This run uses the ASAP7 PDK with modified .lib files. The gates' delay, capacitance and power values were changed, so the results differ from those of the original ASAP7. The other PDK files (.lef, .gds, wire RC) are unchanged.

## src/rtl/perf_window_ctrl.sv

```systemverilog
// rtl/perf_window_ctrl.sv - windowed total/recovery cycle counter with restoring-divide overhead percentage
module perf_window_ctrl #(
    parameter bit AUTO_RESTART = 1'b0
) (
    input  logic        clk,
    input  logic        reset,
    input  logic        start,
    input  logic        stop,
    input  logic [31:0] cfg_window_len,
    input  logic        recovery_active,
    input  logic        result_ready,
    output logic        busy,
    output logic        result_valid,
    output logic [7:0]  result_pct,
    output logic [31:0] result_total,
    output logic [31:0] result_recov,
    output logic        early_stop,
    output logic [15:0] window_count
);

    typedef enum logic [1:0] {
        S_IDLE,
        S_MEASURE,
        S_DIVIDE,
        S_HOLD
    } state_t;

    state_t      state, state_nx;
    logic [31:0] len_q;
    logic [31:0] total_q;
    logic [31:0] recov_q;
    logic        early_q;
    logic [31:0] rem_q;
    logic [6:0]  low_q;
    logic [6:0]  quot_q;
    logic [2:0]  iter_q;

    logic [31:0] total_inc;
    logic [31:0] recov_inc;
    logic        term_hit;
    logic        window_end;
    logic [38:0] dividend;
    logic [32:0] trial;
    logic        trial_ge;
    logic [31:0] trial_sub;
    logic        handshake;
    logic        open_window;
    logic        div_last;

    assign busy         = (state != S_IDLE);
    assign result_valid = (state == S_HOLD);
    assign handshake    = result_valid && result_ready;
    assign div_last     = (iter_q == 3'd6);

    always_comb begin
        total_inc   = total_q + 32'd1;
        recov_inc   = recov_q + {31'd0, recovery_active};
        term_hit    = (total_inc == len_q);
        window_end  = term_hit || stop;
        // recov*100 as shift-adds: 64 + 32 + 4
        dividend    = ({7'd0, recov_inc} << 6) + ({7'd0, recov_inc} << 5) + ({7'd0, recov_inc} << 2);
        trial       = {rem_q, low_q[6]};
        trial_ge    = (trial >= {1'b0, total_q});
        trial_sub   = trial[31:0] - total_q;
        open_window = (cfg_window_len != 32'd0) &&
                      (((state == S_IDLE) && start) ||
                       ((state == S_HOLD) && handshake && AUTO_RESTART));
    end

    always_ff @(posedge clk or posedge reset) begin
        if (reset) begin
            state <= S_IDLE;
        end else begin
            state <= state_nx;
        end
    end

    always_comb begin
        state_nx = state;
        case (state)
            S_IDLE:    if (open_window) state_nx = S_MEASURE;
            S_MEASURE: if (window_end) state_nx = S_DIVIDE;
            S_DIVIDE:  if (div_last) state_nx = S_HOLD;
            S_HOLD:    if (handshake) state_nx = open_window ? S_MEASURE : S_IDLE;
            default:   state_nx = S_IDLE;
        endcase
    end

    always_ff @(posedge clk or posedge reset) begin
        if (reset) begin
            len_q        <= 32'd0;
            total_q      <= 32'd0;
            recov_q      <= 32'd0;
            early_q      <= 1'b0;
            rem_q        <= 32'd0;
            low_q        <= 7'd0;
            quot_q       <= 7'd0;
            iter_q       <= 3'd0;
            result_pct   <= 8'd0;
            result_total <= 32'd0;
            result_recov <= 32'd0;
            early_stop   <= 1'b0;
            window_count <= 16'd0;
        end else begin
            if (open_window) begin
                len_q   <= cfg_window_len;
                total_q <= 32'd0;
                recov_q <= 32'd0;
            end
            if (state == S_MEASURE) begin
                total_q <= total_inc;
                recov_q <= recov_inc;
                if (window_end) begin
                    // quotient <= 100 < 128 guarantees the top 32 bits are already below the divisor
                    rem_q   <= dividend[38:7];
                    low_q   <= dividend[6:0];
                    quot_q  <= 7'd0;
                    iter_q  <= 3'd0;
                    early_q <= stop && !term_hit;
                end
            end
            if (state == S_DIVIDE) begin
                rem_q  <= trial_ge ? trial_sub : trial[31:0];
                low_q  <= {low_q[5:0], 1'b0};
                quot_q <= {quot_q[5:0], trial_ge};
                iter_q <= iter_q + 3'd1;
                if (div_last) begin
                    result_pct   <= {1'b0, quot_q[5:0], trial_ge};
                    result_total <= total_q;
                    result_recov <= recov_q;
                    early_stop   <= early_q;
                    window_count <= window_count + 16'd1;
                end
            end
        end
    end

endmodule

```

## config.mk

```make
export PLATFORM = asap7
export DESIGN_NAME = perf_window_ctrl
export DESIGN_NICKNAME = d
export VERILOG_FILES = /design/src/rtl/perf_window_ctrl.sv
export SDC_FILE = /design/constraint.sdc
export NUM_CORES = 1
export LEC_CHECK = 0
export BC_NLDM_LIB_FILES = /design/modified/asap7sc7p5t_AO_RVT_FF_nldm_211120.lib /design/modified/asap7sc7p5t_INVBUF_RVT_FF_nldm_220122.lib /design/modified/asap7sc7p5t_OA_RVT_FF_nldm_211120.lib /design/modified/asap7sc7p5t_SIMPLE_RVT_FF_nldm_211120.lib /design/modified/asap7sc7p5t_SEQ_RVT_FF_nldm_220123.lib
export CAP_MARGIN = 20
export CORE_ASPECT_RATIO = 1.2
export CORE_UTILIZATION = 50
export CORNER = BC
export DETAILED_ROUTE_END_ITERATION = 6
export DONT_BUFFER_PORTS = 1
export HOLD_SLACK_MARGIN = 3.0
export PLACE_DENSITY = 0.81
export RECOVER_POWER = 25
export SYNTH_ARGS = -nofsm -noshare
export SYNTH_HDL_FRONTEND = slang
export SYNTH_SLANG_ARGS = --single-unit
```

## constraint.sdc

```tcl
# times in ps, capacitances in fF
create_clock -name clk -period 760 [get_ports clk]
set_input_delay 76 -clock clk [delete_from_list [all_inputs] [get_ports clk]]
set_output_delay 76 -clock clk [all_outputs]
set_load 3 [all_outputs]
```

## asap7_excerpts/config.mk

```make
# From asap7/config.mk (excerpt)
# The design's config.mk overrides what is set with ?=.
export DONT_USE_CELLS          = *x1p*_ASAP7* *xp*_ASAP7*
export DONT_USE_CELLS          += SDF* ICG*
export PLACE_DENSITY ?= 0.60
export MIN_ROUTING_LAYER       ?= M2
export MIN_CLK_ROUTING_LAYER   ?= M4
export MAX_ROUTING_LAYER       ?= M7
```

## asap7_excerpts/tech.lef

```lef
# From asap7/lef/asap7_tech_1x_201209.lef (excerpt)
LAYER M1
  TYPE ROUTING ;
  DIRECTION VERTICAL ;
  PITCH 0.036 ;
  WIDTH 0.018 ;
END M1
LAYER M2
  TYPE ROUTING ;
  DIRECTION HORIZONTAL ;
  WIDTH 0.018 ;
  PITCH 0.045 0.036 ;
END M2
LAYER M3
  TYPE ROUTING ;
  DIRECTION VERTICAL ;
  PITCH 0.036 ;
  WIDTH 0.018 ;
END M3
LAYER M4
  TYPE ROUTING ;
  DIRECTION HORIZONTAL ;
  PITCH 0.048 ;
  WIDTH 0.024 ;
END M4
LAYER M5
  TYPE ROUTING ;
  DIRECTION VERTICAL ;
  PITCH 0.048 ;
  WIDTH 0.024 ;
END M5
LAYER M6
  TYPE ROUTING ;
  DIRECTION HORIZONTAL ;
  PITCH 0.064 ;
  WIDTH 0.032 ;
END M6
LAYER M7
  TYPE ROUTING ;
  DIRECTION VERTICAL ;
  PITCH 0.064 ;
  WIDTH 0.032 ;
  TYPE ROUTING ;
  DIRECTION VERTICAL ;
END M7
# From asap7/lef/asap7sc7p5t_28_R_1x_220121a.lef (excerpt)
SITE asap7sc7p5t
  CLASS CORE ;
  SIZE 0.054 BY 0.270 ;
END asap7sc7p5t
```

## asap7_excerpts/setRC.tcl

```tcl
# From asap7/setRC.tcl (excerpt)
# kohm/um and fF/um, for estimates until the routed wires are extracted.
set_layer_rc -layer M2 -resistance 4.62311E-02 -capacitance 1.84542E-01
set_layer_rc -layer M3 -resistance 3.63251E-02 -capacitance 1.53955E-01
set_layer_rc -layer M4 -resistance 2.03083E-02 -capacitance 1.89434E-01
set_layer_rc -layer M5 -resistance 1.93005E-02 -capacitance 1.71593E-01
set_layer_rc -layer M6 -resistance 1.18619E-02 -capacitance 1.76146E-01
set_layer_rc -layer M7 -resistance 1.25311E-02 -capacitance 1.47030E-01
set_wire_rc -signal -resistance 3.23151E-02 -capacitance 1.73323E-01
set_wire_rc -clock -resistance 5.13971E-02 -capacitance 1.44549E-01
```

## asap7_excerpts/modified/cells.lib

```liberty
/* modified .lib (not the original values) */
/* Excerpt of the modified library that the flow read. It holds, for a selection of cell families,
   the type with the most instances after synthesis of the first run. It also covers part of the
   worst setup path after layout of the first run. Some of that path's arcs have their delay table,
   with only the index points near the path's slews and loads. Where several tables fit an arc's
   edges, the slowest sets its delay; tables that set no delay on this path are left out. The other
   tables are samples, cut to their first index points. All files have the units and conditions of
   the first. Other cells, attributes and tables are omitted. */
/* /design/modified/asap7sc7p5t_AO_RVT_FF_nldm_211120.lib (modified) */
library (asap7sc7p5t_AO_RVT_FF_nldm_211120) {
  delay_model : table_lookup;
  capacitive_load_unit (1,ff);
  leakage_power_unit : "1pW";
  time_unit : "1ps";
  voltage_unit : "1V";
  nom_voltage : 0.77;
  lu_table_template (delay_template_7x7_x1) {
    variable_1 : input_net_transition;
    variable_2 : total_output_net_capacitance;
  }
  power_lut_template (power_template_7x7_x1) {
    variable_1 : input_transition_time;
    variable_2 : total_output_net_capacitance;
  }
  cell (AO21x1_ASAP7_75t_R) {
    area : 0.08748;
    leakage_power () {
      value : 42.6479;
    }
    pin (Y) {
      direction : output;
      function : "(A1 * A2) + (B)";
      timing () {
        related_pin : "A2";
        timing_sense : positive_unate;
        timing_type : combinational;
        cell_fall (delay_template_7x7_x1) {
          index_1 ("20, 40, 80");
          index_2 ("0.72, 1.44");
          values ( \
            "27.6356, 31.0999", \
            "33.4491, 37.0128", \
            "41.8809, 45.6102" \
          );
        }
      }
      internal_power () {
        related_pin : "B";
        when : "(!A1 * !A2)";
        rise_power (power_template_7x7_x1) {
          index_1 ("5, 10");
          index_2 ("0.72, 1.44, 2.88");
          values ( \
            "0.137019, 0.143465, 0.149056", \
            "0.13044, 0.135744, 0.14153" \
          );
        }
      }
    }
    pin (A1) {
      direction : input;
      capacitance : 0.75641;
    }
    pin (A2) {
      direction : input;
      capacitance : 0.773691;
    }
    pin (B) {
      direction : input;
      capacitance : 0.774045;
    }
  }
}
/* /design/modified/asap7sc7p5t_INVBUF_RVT_FF_nldm_220122.lib (modified) */
library (asap7sc7p5t_INVBUF_RVT_FF_nldm_211120) {
  lu_table_template (delay_template_7x7_x1) {
    variable_1 : input_net_transition;
    variable_2 : total_output_net_capacitance;
  }
  cell (BUFx2_ASAP7_75t_R) {
    area : 0.0729;
    leakage_power () {
      value : 48.708;
    }
    pin (Y) {
      direction : output;
      function : "A";
    }
    pin (A) {
      direction : input;
      capacitance : 0.634746;
    }
  }
  cell (BUFx3_ASAP7_75t_R) {
    area : 0.08748;
    pin (Y) {
      direction : output;
      function : "A";
      timing () {
        related_pin : "A";
        timing_sense : positive_unate;
        timing_type : combinational;
        cell_fall (delay_template_7x7_x1) {
          index_1 ("20, 40, 80");
          index_2 ("2.88, 5.76");
          values ( \
            "22.1776, 25.4352", \
            "27.8322, 31.2343", \
            "35.7582, 39.354" \
          );
        }
      }
    }
    pin (A) {
      direction : input;
      capacitance : 0.762864;
    }
  }
  cell (INVx1_ASAP7_75t_R) {
    area : 0.04374;
    leakage_power () {
      value : 16.9604;
    }
    pin (Y) {
      direction : output;
      function : "!A";
      timing () {
        related_pin : "A";
        timing_sense : negative_unate;
        timing_type : combinational;
        cell_rise (delay_template_7x7_x1) {
          index_1 ("5, 10, 20");
          index_2 ("0.72, 1.44, 2.88");
          values ( \
            "6.641, 9.16615, 14.1108", \
            "8.53086, 11.3164, 16.2388", \
            "11.2054, 14.9054, 20.7358" \
          );
        }
      }
    }
    pin (A) {
      direction : input;
      capacitance : 0.64953;
    }
  }
}
/* /design/modified/asap7sc7p5t_OA_RVT_FF_nldm_211120.lib (modified) */
library (asap7sc7p5t_OA_RVT_FF_nldm_211120) {
  lu_table_template (delay_template_7x7_x1) {
    variable_1 : input_net_transition;
    variable_2 : total_output_net_capacitance;
  }
  cell (OA21x2_ASAP7_75t_R) {
    area : 0.10206;
    leakage_power () {
      value : 46.1733;
    }
    pin (Y) {
      direction : output;
      function : "(A1 * B) + (A2 * B)";
      timing () {
        related_pin : "A1";
        timing_sense : positive_unate;
        timing_type : combinational;
        cell_rise (delay_template_7x7_x1) {
          index_1 ("5, 10");
          index_2 ("1.44, 2.88");
          values ( \
            "17.5159, 20.35", \
            "19.1526, 21.9873" \
          );
        }
      }
    }
    pin (A1) {
      direction : input;
      capacitance : 0.599806;
    }
    pin (A2) {
      direction : input;
      capacitance : 0.629035;
    }
    pin (B) {
      direction : input;
      capacitance : 0.617231;
    }
  }
}
/* /design/modified/asap7sc7p5t_SIMPLE_RVT_FF_nldm_211120.lib (modified) */
library (asap7sc7p5t_SIMPLE_RVT_FF_nldm_250407) {
  lu_table_template (delay_template_7x7) {
    variable_1 : input_net_transition;
    variable_2 : total_output_net_capacitance;
  }
  power_lut_template (power_template_7x7) {
    variable_1 : input_transition_time;
    variable_2 : total_output_net_capacitance;
  }
  cell (AND2x2_ASAP7_75t_R) {
    area : 0.08748;
    cell_leakage_power : 63.0588;
    leakage_power () {
      value : 63.0588;
    }
    pin (Y) {
      direction : output;
      function : "(A * B)";
    }
    pin (A) {
      direction : input;
      capacitance : 0.616424;
    }
    pin (B) {
      direction : input;
      capacitance : 0.628942;
    }
  }
  cell (AND2x4_ASAP7_75t_R) {
    area : 0.1458;
    pin (Y) {
      direction : output;
      function : "(A * B)";
      timing () {
        related_pin : "A";
        timing_sense : positive_unate;
        timing_type : combinational;
        cell_fall (delay_template_7x7) {
          index_1 ("5, 10, 20");
          index_2 ("2.88, 5.76");
          values ( \
            "25.8321, 29.8704", \
            "28.9064, 32.9456", \
            "34.8854, 38.9213" \
          );
        }
      }
    }
    pin (A) {
      direction : input;
      capacitance : 1.22984;
    }
    pin (B) {
      direction : input;
      capacitance : 1.18516;
    }
  }
  cell (FAx1_ASAP7_75t_R) {
    area : 0.20412;
    pin (CON) {
      direction : output;
      function : "(!A * !B) + (!A * !CI) + (!B * !CI)";
    }
    pin (SN) {
      direction : output;
      function : "(A * B * !CI) + (A * !B * CI) + (!A * B * CI) + (!A * !B * !CI)";
      timing () {
        related_pin : "CON";
        timing_sense : negative_unate;
        timing_type : combinational_fall;
        when : "(A * B * !CI)";
        cell_fall (delay_template_7x7) {
          index_1 ("80, 160");
          index_2 ("1.44, 2.88");
          values ( \
            "30.6456, 42.3276", \
            "38.19, 53.7952" \
          );
        }
      }
    }
    pin (A) {
      direction : input;
      capacitance : 2.02285;
    }
    pin (B) {
      direction : input;
      capacitance : 2.21956;
    }
    pin (CI) {
      direction : input;
      capacitance : 1.63478;
    }
  }
  cell (MAJx2_ASAP7_75t_R) {
    area : 0.13122;
    cell_leakage_power : 88.6966;
    leakage_power () {
      value : 88.6966;
    }
    pin (Y) {
      direction : output;
      function : "(A * B) + (A * C) + (B * C)";
    }
    pin (A) {
      direction : input;
      capacitance : 0.653488;
    }
    pin (B) {
      direction : input;
      capacitance : 1.23819;
    }
    pin (C) {
      direction : input;
      capacitance : 1.06629;
    }
  }
  cell (NAND2x1_ASAP7_75t_R) {
    area : 0.08748;
    cell_leakage_power : 43.8137;
    leakage_power () {
      value : 43.8137;
    }
    pin (Y) {
      direction : output;
      function : "(!A) + (!B)";
      timing () {
        related_pin : "A";
        timing_sense : negative_unate;
        timing_type : combinational;
        cell_rise (delay_template_7x7) {
          index_1 ("5, 10");
          index_2 ("0.72, 1.44");
          values ( \
            "8.53043, 10.7329", \
            "10.3334, 12.549" \
          );
        }
      }
    }
    pin (A) {
      direction : input;
      capacitance : 1.06819;
    }
    pin (B) {
      direction : input;
      capacitance : 1.06974;
    }
  }
  cell (NOR2x1_ASAP7_75t_R) {
    area : 0.08748;
    cell_leakage_power : 33.0285;
    leakage_power () {
      value : 33.0285;
    }
    pin (Y) {
      direction : output;
      function : "(!A * !B)";
      timing () {
        related_pin : "A";
        timing_sense : negative_unate;
        timing_type : combinational;
        cell_rise (delay_template_7x7) {
          index_1 ("5, 10");
          index_2 ("0.72, 1.44");
          values ( \
            "7.55087, 9.65316", \
            "8.90717, 11.0766" \
          );
        }
      }
    }
    pin (A) {
      direction : input;
      capacitance : 0.958707;
    }
    pin (B) {
      direction : input;
      capacitance : 0.971687;
    }
  }
  cell (OR3x1_ASAP7_75t_R) {
    area : 0.08748;
    cell_leakage_power : 32.763;
    leakage_power () {
      value : 32.763;
    }
    pin (Y) {
      direction : output;
      function : "(A) + (B) + (C)";
    }
    pin (A) {
      direction : input;
      capacitance : 0.699454;
    }
    pin (B) {
      direction : input;
      capacitance : 0.65611;
    }
    pin (C) {
      direction : input;
      capacitance : 0.691507;
    }
  }
  cell (OR5x1_ASAP7_75t_R) {
    area : 0.11664;
    pin (Y) {
      direction : output;
      function : "(A) + (B) + (C) + (D) + (E)";
      timing () {
        related_pin : "C";
        timing_sense : positive_unate;
        timing_type : combinational;
        cell_fall (delay_template_7x7) {
          index_1 ("10, 20, 40");
          index_2 ("1.44, 2.88");
          values ( \
            "50.7866, 58.5141", \
            "53.4744, 61.1984", \
            "58.4556, 66.2349" \
          );
        }
      }
    }
    pin (A) {
      direction : input;
      capacitance : 0.607054;
    }
    pin (B) {
      direction : input;
      capacitance : 0.559051;
    }
    pin (C) {
      direction : input;
      capacitance : 0.556907;
    }
    pin (D) {
      direction : input;
      capacitance : 0.557342;
    }
    pin (E) {
      direction : input;
      capacitance : 0.600964;
    }
  }
  cell (TIEHIx1_ASAP7_75t_R) {
    area : 0.04374;
    cell_leakage_power : 0.406478;
    leakage_power () {
      value : 0.406478;
    }
    pin (H) {
      direction : output;
      function : "1";
    }
  }
  cell (XNOR2x2_ASAP7_75t_R) {
    area : 0.16038;
    cell_leakage_power : 67.9206;
    leakage_power () {
      value : 67.9206;
    }
    pin (Y) {
      direction : output;
      function : "(A * B) + (!A * !B)";
      timing () {
        related_pin : "B";
        timing_sense : non_unate;
        timing_type : combinational;
        cell_rise (delay_template_7x7) {
          index_1 ("10, 20");
          index_2 ("1.44, 2.88");
          values ( \
            "31.9696, 35.3007", \
            "35.842, 39.1711" \
          );
        }
      }
      internal_power () {
        related_pin : "B";
        rise_power (power_template_7x7) {
          index_1 ("5, 10");
          index_2 ("1.44, 2.88");
          values ( \
            "1.1147, 1.13229", \
            "1.10405, 1.12059" \
          );
        }
      }
    }
    pin (A) {
      direction : input;
      capacitance : 0.963194;
    }
    pin (B) {
      direction : input;
      capacitance : 0.902763;
    }
  }
}
/* /design/modified/asap7sc7p5t_SEQ_RVT_FF_nldm_220123.lib (modified) */
library (asap7sc7p5t_SEQ_RVT_FF_nldm_220123) {
  lu_table_template (delay_template_7x7) {
    variable_1 : input_net_transition;
    variable_2 : total_output_net_capacitance;
  }
  power_lut_template (passive_power_template_7x1) {
    variable_1 : input_transition_time;
  }
  cell (DFFASRHQNx1_ASAP7_75t_R) {
    area : 0.37908;
    leakage_power () {
      value : 129.656;
    }
    pin (QN) {
      direction : output;
      function : "IQN";
      timing () {
        related_pin : "CLK";
        timing_sense : non_unate;
        timing_type : rising_edge;
        cell_fall (delay_template_7x7) {
          index_1 ("20, 40");
          index_2 ("0.72, 1.44, 2.88");
          values ( \
            "42.4911, 46.5649, 53.1431", \
            "46.8072, 50.8775, 57.4462" \
          );
        }
      }
    }
    pin (CLK) {
      direction : input;
      capacitance : 0.603782;
      internal_power () {
        when : "(!D * !RESETN * !SETN * !QN)";
        rise_power (passive_power_template_7x1) {
          index_1 ("5, 10, 20");
          values ( \
            "0.32112, 0.316474, 0.311973" \
          );
        }
      }
    }
    pin (D) {
      direction : input;
      capacitance : 0.748115;
    }
    pin (RESETN) {
      direction : input;
      capacitance : 0.963491;
    }
    pin (SETN) {
      direction : input;
      capacitance : 1.39735;
    }
    ff (IQN,IQNN) {
      clear : "!SETN";
      clocked_on : "CLK";
      next_state : "!D";
      preset : "!RESETN";
    }
  }
}
```

Results with the modified .lib:
# The excerpt's cells in the synthesized netlist of the first run
[synth_cell_usage]
columns = ["lib_cell", "count", "total_area_um2"]
rows = [
  ["DFFASRHQNx1", 233, 88.326],
  ["INVx1", 221, 9.667],
  ["AO21x1", 211, 18.458],
  ["OA21x2", 171, 17.452],
  ["XNOR2x2", 153, 24.538],
  ["AND2x2", 133, 11.635],
  ["NAND2x1", 121, 10.585],
  ["BUFx2", 96, 6.998],
  ["OR3x1", 62, 5.424],
  ["MAJx2", 50, 6.561],
  ["NOR2x1", 35, 3.062],
  ["FAx1", 27, 5.511],
  ["OR5x1", 23, 2.683],
  ["BUFx3", 3, 0.262],
  ["AND2x4", 2, 0.292],
  ["TIEHIx1", 1, 0.044],
  ["types not in the excerpt (33)", 455, 54.937],
  ["all cells", 1997, 266.435],
]

# Cell delays on the worst setup path of the routed design of the first run
# Extracted parasitics: loads include the wires, and delays are computed at the effective capacitance, not at the whole load.
[layout_path_start]
kind = "register -> register"
launch_clk_at_ps = 82.2
[layout_arcs]
columns = ["lib_cell", "pins", "edge_in_out", "input_wire_delay_ps", "in_slew_ps", "fanout", "output_load_fF", "arc_delay_ps", "t_out_ps"]
rows = [
  ["DFFASRHQNx1", "CLK->QN", "rise->fall", 0.0, 23.6, 2, 1.68, 48.4, 130.5],
  ["OR2x2", "A->Y", "fall->fall", 0.1, 21.4, 4, 3.32, 34.9, 165.5],
  ["OR4x1", "B->Y", "fall->fall", 0.4, 19.7, 2, 2.29, 48.5, 214.4],
  ["OR5x1", "B->Y", "fall->fall", 0.4, 27.9, 2, 1.63, 54.1, 268.9],
  ["OR5x1", "C->Y", "fall->fall", 0.2, 26.0, 3, 2.67, 61.5, 330.5],
  ["OR5x1", "A->Y", "fall->fall", 0.3, 33.7, 1, 0.98, 49.4, 380.2],
  ["XNOR2x2", "B->Y", "fall->fall", 0.1, 19.3, 4, 6.76, 43.5, 423.8],
  ["FAx1", "CI->CON", "fall->rise", 0.4, 32.7, 4, 3.98, 53.2, 477.4],
  ["FAx1", "CON->SN", "rise->fall", 0.0, 87.9, 1, 1.66, 33.1, 510.5],
  ["BUFx3", "A->Y", "fall->fall", 0.3, 52.3, 3, 3.90, 31.4, 542.2],
  ["XOR2x2", "A->Y", "fall->fall", 0.3, 13.9, 2, 2.61, 34.6, 577.0],
  ["AND2x4", "B->Y", "fall->fall", 0.3, 19.1, 3, 2.88, 32.4, 609.8],
  ["AND2x4", "A->Y", "fall->fall", 0.1, 13.5, 3, 2.34, 30.2, 640.1],
  ["AO21x1", "A1->Y", "fall->fall", 0.2, 11.7, 2, 1.70, 30.2, 670.4],
  ["AO221x1", "B1->Y", "fall->fall", 0.1, 19.2, 1, 0.85, 36.6, 707.1],
  ["AO21x1", "B->Y", "fall->fall", 0.1, 14.7, 2, 2.08, 33.0, 740.2],
  ["AO21x1", "A2->Y", "fall->fall", 0.3, 22.3, 1, 0.95, 29.4, 769.9],
  ["XNOR2x2", "B->Y", "fall->rise", 0.1, 13.5, 1, 1.40, 33.2, 803.2],
  ["AOI221x1", "B1->Y", "rise->fall", 0.1, 12.9, 1, 0.92, 20.9, 824.2],
]
[layout_capture]
t_arrival_ps = 824.3
required_time_ps = 822.6
path_slack_ps = -1.7

Results with the modified .lib:
==> impl_results.md, run 1 <==
* Run status: finished with violations
* Violated checks: capacitance limit, slew limit, setup timing
* Antenna diodes at 0
* RSZ-0062 raised after global routing: true
* Ys async rst share at 100.0%
* Share of synthesized area occupied by flip-flops and latches at between 30% and 40%
* Gp weighted congestion at ~0.63
* Ratio of cells with drive above 1 in the final layout at 36.96%
* Dominant synthesized flop cell: DFFASRHQNx1
* Required time of the critical path at roughly 820 ps
* Placed insts at roughly 2400
* Layout-stage area growth over the synthesis result at 9.275%
* Height of the chip at roughly 27 um
* H-tree depth at 1
* Sequential share of power at 22.2%
* Global route total overflow at 0
* TritonCTS buffer count at 15
* DRC violation total after the first TritonRoute iteration at about 430
* Share of total power in combinational logic at between 60% and 70%
* Worst Tran Pin Value at approximately 960 ps
* Via density at 7.934
* P_leak at around 0.095 uW
* Combined area of all synthesized cells at approximately 270 um2
* Wire length of the first global-routing pass at around 9300 um
* Gr usage total at approximately 11%
* Worst slack after detailed placement at -29.13 ps
* DPL Wire Length at 4643 um
* Yosys warning count at 1
* Clock tree sinks at 233
* Yosys cell types at slightly below 50
* Final total negative setup slack at -1.702 ps
* Detailed-routed wire length on M3 at between 3000 and 4000 um
* Maximum vdd drop at about 0.0048 V
* Clock input transition at the sequential cells of the worst setup and hold paths at around 24 ps
* Number of pins exceeding their max-slew limit in the final report at 175
* Core Box Area at about 530 um2
* Cell taking the most area after synthesis: DFFASRHQNx1
* Routed length on M2 at 1922 um
* Pin count of the biggest net entering global routing at between 90 and 100
* Average instance area after synthesis at around 0.13 um2
* Number of max-cap violations at 1
* TritonCTS clock tree: built
* Total Power at 3429 uW
* Antenna-violating nets left at 0
* Final setup skew at approximately 9.5 ps
* Root Buffer Master: BUFx8
* Number of filler instances in the final layout at roughly 2500
* Kind of start point of the critical path: flip-flop
* Footprint of the multi-input gates at between 150 and 200 um2
* Final period utilization at 100.2%
* Number of non-filler instances in the completed layout at about 2500
* Overall via count from detail_route at 19510
* Mapped Cells at around 2000
* Fin worst setup slack at -1.702 ps
* Type of destination of the critical path: flip-flop
* Final setup fails at 1
* Relative slew slack at -199.6%
* Final layout net count at roughly 2300
* Register area at between 80 and 90 um2
* Initial standard-cell utilization of the core at about 50%
* Top cells by area in the synthesized netlist: DFFASRHQNx1 33%, XNOR2x2 9.2%, AO21x1 6.9%
* Internal power consumption at 2052 uW
* DRT Wirelength at 6246 um
* Number of remaining DRC errors at 0
* Worst min path class: in -> reg
* Highest routed metal layer: M6
* Detailed Routing Iterations Pass 1 at 4
* Clk Latency, worst-skew pair at around 82 ps
* Crit path kind: reg -> reg
* Maximum buffer depth of the clock tree at 3
* Net switching power figure at roughly 1400 uW
* Power share of the clock group at approximately 14%
* Die Outline Area at 629.5 um2
* Data arrival, critical path at a little over 800 ps
* Maximum operating frequency at approximately 1.3 GHz
* Area share of the largest cell type after synthesis at around 33%
* Number of register bits inferred by synthesis at roughly 230
* Placement row count at a little over 90
* Die boundary width at around 23 um
* Largest fanout on the critical path at 4
* Final Hold Viols at 0
* Sw Share at around two fifths
* Vias in the first global route at between 15000 and 20000
* M4 routed wirelength at around 690 um
* Wire per inst at 2.540 um
* Number of top-level design ports at around 130
* Period minus WS final at ~760 ps
* PortBufs at 0
* Power Density at between 10000 and 15000 nW/um2
[stage by stage]
| stage | util (%) | cell area [um2] | hold slack [ps] |
|---|---|---|---|
| after floorplan | - | 277.0 | 43.37 |
| after global routing | 55.20 | 291.1 | 6.422 |
| after CTS | 54.47 | 287.3 | 6.628 |
| after detailed placement | 52.94 | 279.2 | 45.73 |
| final | 55.20 | 291.1 | 9.308 |
| after global placement | 52.94 | 279.2 | 44.63 |
[power groups by stage]
stage                     combinational [uW]  sequential (uW)  clock (uW)
after global routing                    2250              771         501
after CTS                               2090              758         488
after detailed placement                2060              770           0
final                                   2180              762         486
after floorplan                         1890              746           0
after global placement                  2040              767           0
[worst paths after layout]
path,to,cells past startpoint,slack (ps),startpoint
worst max-delay path,rem_q[30],17,-2,recov_q[1]
worst min-delay path,len_q[26],2,9,cfg_window_len[26]
worst max register to register,rem_q[30],17,-2,recov_q[1]
worst min register to register,recov_q[20],1,46,recov_q[20]
max in group asynchronous,result_recov[6],2,126,reset
min in group asynchronous,window_count[3],1,210,reset
[flip-flops by register name (all words and copies together), names as in the netlist]
name,count
iter_q,3
result_total,32
quot_q,6
state,2
early_q,1
window_count,16
early_stop,1
len_q,32
result_pct,7
rem_q,32
total_q,32
result_recov,32
low_q,5
recov_q,32
[what timing repair did]
| action | in CTS | in global routing |
|---|---|---|
| hold endpoints to repair | 21 | 0 |
| hold buffers | 21 | 0 |
| pin swaps | 8 | 39 |
| resized for setup | 0 | 13 |
| endpoints found under the setup margin | 9 | 8 |
| setup buffers | 9 | 41 |
[layer usage]
metal  global-route usage (%)  vias up
M4                      2.433      175
M5                      3.296        2
M3                      25.99     1393
M6                          0        0
M2                      23.79    10920
M1                          -     7021
M7                          0        -
[cell type report]
type	instances	share of cell area, %
Inverter	221	3.365
Timing Repair Buffer	133	3.961
Clock buffer	15	1.502
Sequential cell	233	30.34
Clock inverter	9	0.4657
Tie cell	234	3.515
Multi-Input combinational cell	1428	54.99
Tap cell	186	1.863
[layout by cell type (no fill, tap or decap), types with 5 or more instances in the layout]
master	synthesis	routed
TIEHIx1	1	233
NOR3x1	6	6
OR5x1	23	23
AO22x1	10	10
MAJx2	50	50
BUFx3	3	106
XOR2x2	59	59
AO32x1	17	17
OA21x2	171	171
OR4x1	31	31
AND2x4	2	13
AND2x2	133	122
OR3x1	62	61
OR2x2	45	45
XNOR2x2	153	153
BUFx2	96	23
AOI22x1	10	10
DFFASRHQNx1	233	233
OAI21x1	58	58
AND4x1	18	18
AO21x1	211	208
NAND3x1	8	7
AO221x1	12	12
AND5x1	9	9
AND3x1	71	70
INVx1	221	218
AO21x2	2	5
AOI221x1	5	5
AOI21x1	15	15
BUFx16f	0	12
NAND2x1	121	120
OA211x2	38	38
NOR2x1	35	35
FAx1	27	27
[cell families (layout without fill, tap and decap cells)]
| logic type | after synthesis | count (layout) | share of synthesized area, % |
|---|---|---|---|
| fa+ha+maj | 77 | 77 | 4.531 |
| xor+xnor | 212 | 212 | 12.76 |
| other cells | 2 | 234 | 0.03283 |
| compound gates | 564 | 564 | 22.34 |
| buf+inv | 334 | 378 | 7.065 |
| simple gates | 575 | 575 | 20.12 |
| flops | 233 | 233 | 33.15 |
[critical path: stages, from the launching register on]
cell	delay (ps)
DFFASRHQNx1	48
OR2x2	35
OR4x1	48
OR5x1	54
OR5x1	61
OR5x1	49
XNOR2x2	44
FAx1	86
BUFx3	31
XOR2x2	35
AND2x4	32
AND2x4	30
AO21x1	30
AO221x1	37
AO21x1	33
AO21x1	29
XNOR2x2	33
AOI221x1	21
[Yosys cell counts, types with 4 or more instances]
master / n
AND4x1: 18
OR3x1: 62
OR5x1: 23
FAx1: 27
NOR2x1: 35
DFFASRHQNx1: 233
AO21x1: 211
INVx1: 221
NAND2x1: 121
NAND3x1: 8
OA211x2: 38
OA21x2: 171
MAJx2: 50
OR4x1: 31
AO211x2: 4
OAI21x1: 58
AND5x1: 9
AO22x1: 10
AOI21x1: 15
AO32x1: 17
BUFx2: 96
OR2x2: 45
BUFx4f: 9
AND2x2: 133
BUFx6f: 4
AOI221x1: 5
AND3x1: 71
AOI22x1: 10
AO221x1: 12
XNOR2x2: 153
NOR3x1: 6
XOR2x2: 59
No activity file was read; power rests on OpenSTA's default activity.
==> inputs of run 2 (changes only) <==
--- a/config.mk
+++ b/config.mk
@@ -13,8 +13,7 @@
 export DETAILED_ROUTE_END_ITERATION = 6
 export DONT_BUFFER_PORTS = 1
 export HOLD_SLACK_MARGIN = 3.0
-export PLACE_DENSITY = 0.81
-export RECOVER_POWER = 25
+export PLACE_DENSITY = 0.77
 export SYNTH_ARGS = -nofsm -noshare
 export SYNTH_HDL_FRONTEND = slang
 export SYNTH_SLANG_ARGS = --single-unit
Results with the modified .lib:
==> impl_results.md, run 2 (synthesized netlist as in run 1, its figures left out) <==
* Wire length of the first global-routing pass at 9481 um (+1.5%)
* P_leak at 0.09491 uW (-0.27%)
* Final setup fails at 0 (-1)
* Period minus WS final at 751.0 ps (-10.70 ps)
* Core Box Area at 527.5 um2 (unchanged)
* Type of destination of the critical path: flip-flop
* Worst min path class: in -> async
* Detailed Routing Iterations Pass 1 at 4 (unchanged)
* Worst Tran Pin Value at 292.5 ps (-666.2 ps)
* Required time of the critical path at 826 ps (+4 ps)
* Kind of start point of the critical path: flip-flop
* Maximum operating frequency at 1.332 GHz (+1.4%)
* Power Density at 11700 nW/um2 (-0.63%)
* Ratio of cells with drive above 1 in the final layout at 36.70% (-0.26 points)
* Run status: complete, no violations
* Worst hold margin at 5.777 ps (-3.532 ps)
* Crit Reg-Reg Startpoint: recov_q[3]
* Sw Share at 40.04% (-0.13 points)
* Number of max-cap violations at 0 (-1)
* Vias in the first global route at 17420 (-0.90%)
* H-tree depth at 1 (unchanged)
* Final Hold Viols at 0 (unchanged)
* Share of total power in combinational logic at 63.5% (about the same)
* Crit path kind: reg -> reg
* Antenna diodes at 0 (unchanged)
* Net switching power figure at 1361 uW (-1.2%)
* Number of pins exceeding their max-slew limit in the final report at 0 (-100%)
* Antenna-violating nets left at 0 (unchanged)
* Gp weighted congestion at 0.6124 (-3.1%)
* Die Outline Area at 629.5 um2 (unchanged)
* DPL Wire Length at 4683 um (+0.85%)
* Number of top-level design ports at 129 (unchanged)
* Pin count of the biggest net entering global routing at 88 (-11%)
* DRT Wirelength at 6247 um (about the same)
* Placement row count at 93 (unchanged)
* Relative slew slack at 8.592% (+210 points)
* TritonCTS clock tree: built
* Layout-stage area growth over the synthesis result at 8.991%
* Internal power consumption at 2038 uW (-0.68%)
* Clock input transition at the sequential cells of the worst setup and hold paths at 18 ps (-5 ps)
* Gr usage total at 11.65% (+0.18 points)
* Via density at 7.921 (-0.16%)
* Wire per inst at 2.547 um (+0.26%)
* Global route total overflow at 0 (unchanged)
* Overall via count from detail_route at 19430 (-0.40%)
* Data arrival, critical path at 817 ps (-7 ps)
* Height of the chip at 27.29 um (unchanged)
* Number of filler instances in the final layout at 2595 (+2.9%)
* Die boundary width at 23.07 um (unchanged)
* TritonCTS buffer count at 14 (-1)
* Number of remaining DRC errors at 0 (unchanged)
* Root Buffer Master: BUFx8
* Sequential share of power at 22.3% (about the same)
* Largest fanout on the critical path at 4 (unchanged)
* Final layout net count at 2324 (-0.30%)
* Final period utilization at 98.82% (-1.4 points)
* Maximum buffer depth of the clock tree at 3 (unchanged)
* Setup slack of the most critical reg-to-reg path at 9 ps (+11 ps)
* Worst reg2reg path depth at 17 (unchanged)
* Clk Latency, worst-skew pair at 83 ps (about the same)
* Initial standard-cell utilization of the core at 50.51% (unchanged)
* Maximum vdd drop at 0.004489 V (-6.2%)
* PortBufs at 0 (unchanged)
* Final setup skew at 8.585 ps (-0.8926 ps)
* Commonest non-fill, non-tap cells in the layout: 233 x DFFASRHQNx1, 233 x TIEHIx1, 218 x INVx1
* Clock tree sinks at 233 (unchanged)
* DRC violation total after the first TritonRoute iteration at 496 (+15%)
* Total Power at 3398 uW (-0.89%)
* Power share of the clock group at 14.2% (about the same)
* Worst setup startpoint: recov_q[3]
==> run 2: cell types whose count changed in the layout (fill, tap and decap cells not counted), sizes merged <==
cell / before / now
INV: 229 / 227
BUF: 148 / 145
CKINVDC: 1 / 0
==> run 2: per-stage QoR <==
stage	area (um2)	setup slack, ps	TNS, ps	utilization [%]	cells
after floorplan	277.0	-55.74	-340.3	-	2229
after global placement	279.4	-21.68	-75.49	52.97	2368
after detailed placement	279.4	-26.78	-110.9	52.97	2368
after CTS	287.5	-1.826	-1.826	54.52	2428
after global routing	290.4	-2.622	-5.496	55.05	2453
final	290.4	8.996	0	55.05	2453
==> run 2: final timing paths <==
| kind | to |
|---|---|
| setup reg to reg | rem_q[30] |
| hold reg to reg | recov_q[20] |
| min in group clk | len_q[31] |
| hold / removal | result_total[16] |
| setup / recovery | rem_q[30] |
| max in group asynchronous | recov_q[6] |
==> run 2: cell type report <==
cell class | count | area, um2 | area share (%)
Clock buffer | 18 | 4.680 | 1.612
Multi-Input combinational cell | 1428 | 160.2 | 55.17
Timing Repair Buffer | 127 | 11.04 | 3.801
Sequential cell | 233 | 88.33 | 30.42
Tie cell | 234 | 10.24 | 3.525
Inverter | 221 | 9.856 | 3.394
Tap cell | 186 | 5.424 | 1.868
Clock inverter | 6 | 0.6124 | 0.2109
==> run 2: metal layers <==
layer	GRT usage, %	part of all wire [%]	vias to the layer above	wire length (um)
M7	0	0	-	0
M6	0	0	0	0
M5	3.770	5.2	0	325
M4	2.168	11	167	672
M3	24.84	51	1344	3162
M2	25.97	33	10910	2086
M1	-	-	7007	-
==> run 2: what timing repair did <==
action	CTS	global route
hold buffers	21	0
setup endpoints to repair	10	11
resized for setup	0	12
pin swaps	9	30
setup buffers	15	25
hold endpoints to repair	21	0
==> run 2: critical path, stage by stage, from the launching register on <==
cell and delay (ps):
DFFASRHQNx1 51, OR2x2 30, OR4x1 48, OR5x1 56, OR5x1 61, OR5x1 51
XNOR2x2 44, FAx1 71, BUFx3 26, XOR2x2 37, AND2x4 38, AND2x4 31
AO21x1 31, AO221x1 37, AO21x1 34, AO21x1 31, XNOR2x2 33, AOI221x1 20
==> run 2: power groups by stage <==
stage	sequential, uW	combinational, uW	clock [uW]
2_1_floorplan	746	1890	0
3_3_place_gp	768	2040	0
3_5_place_dp	771	2050	0
4_1_cts	760	2100	483
5_1_grt	768	2230	495
6_report	759	2160	481
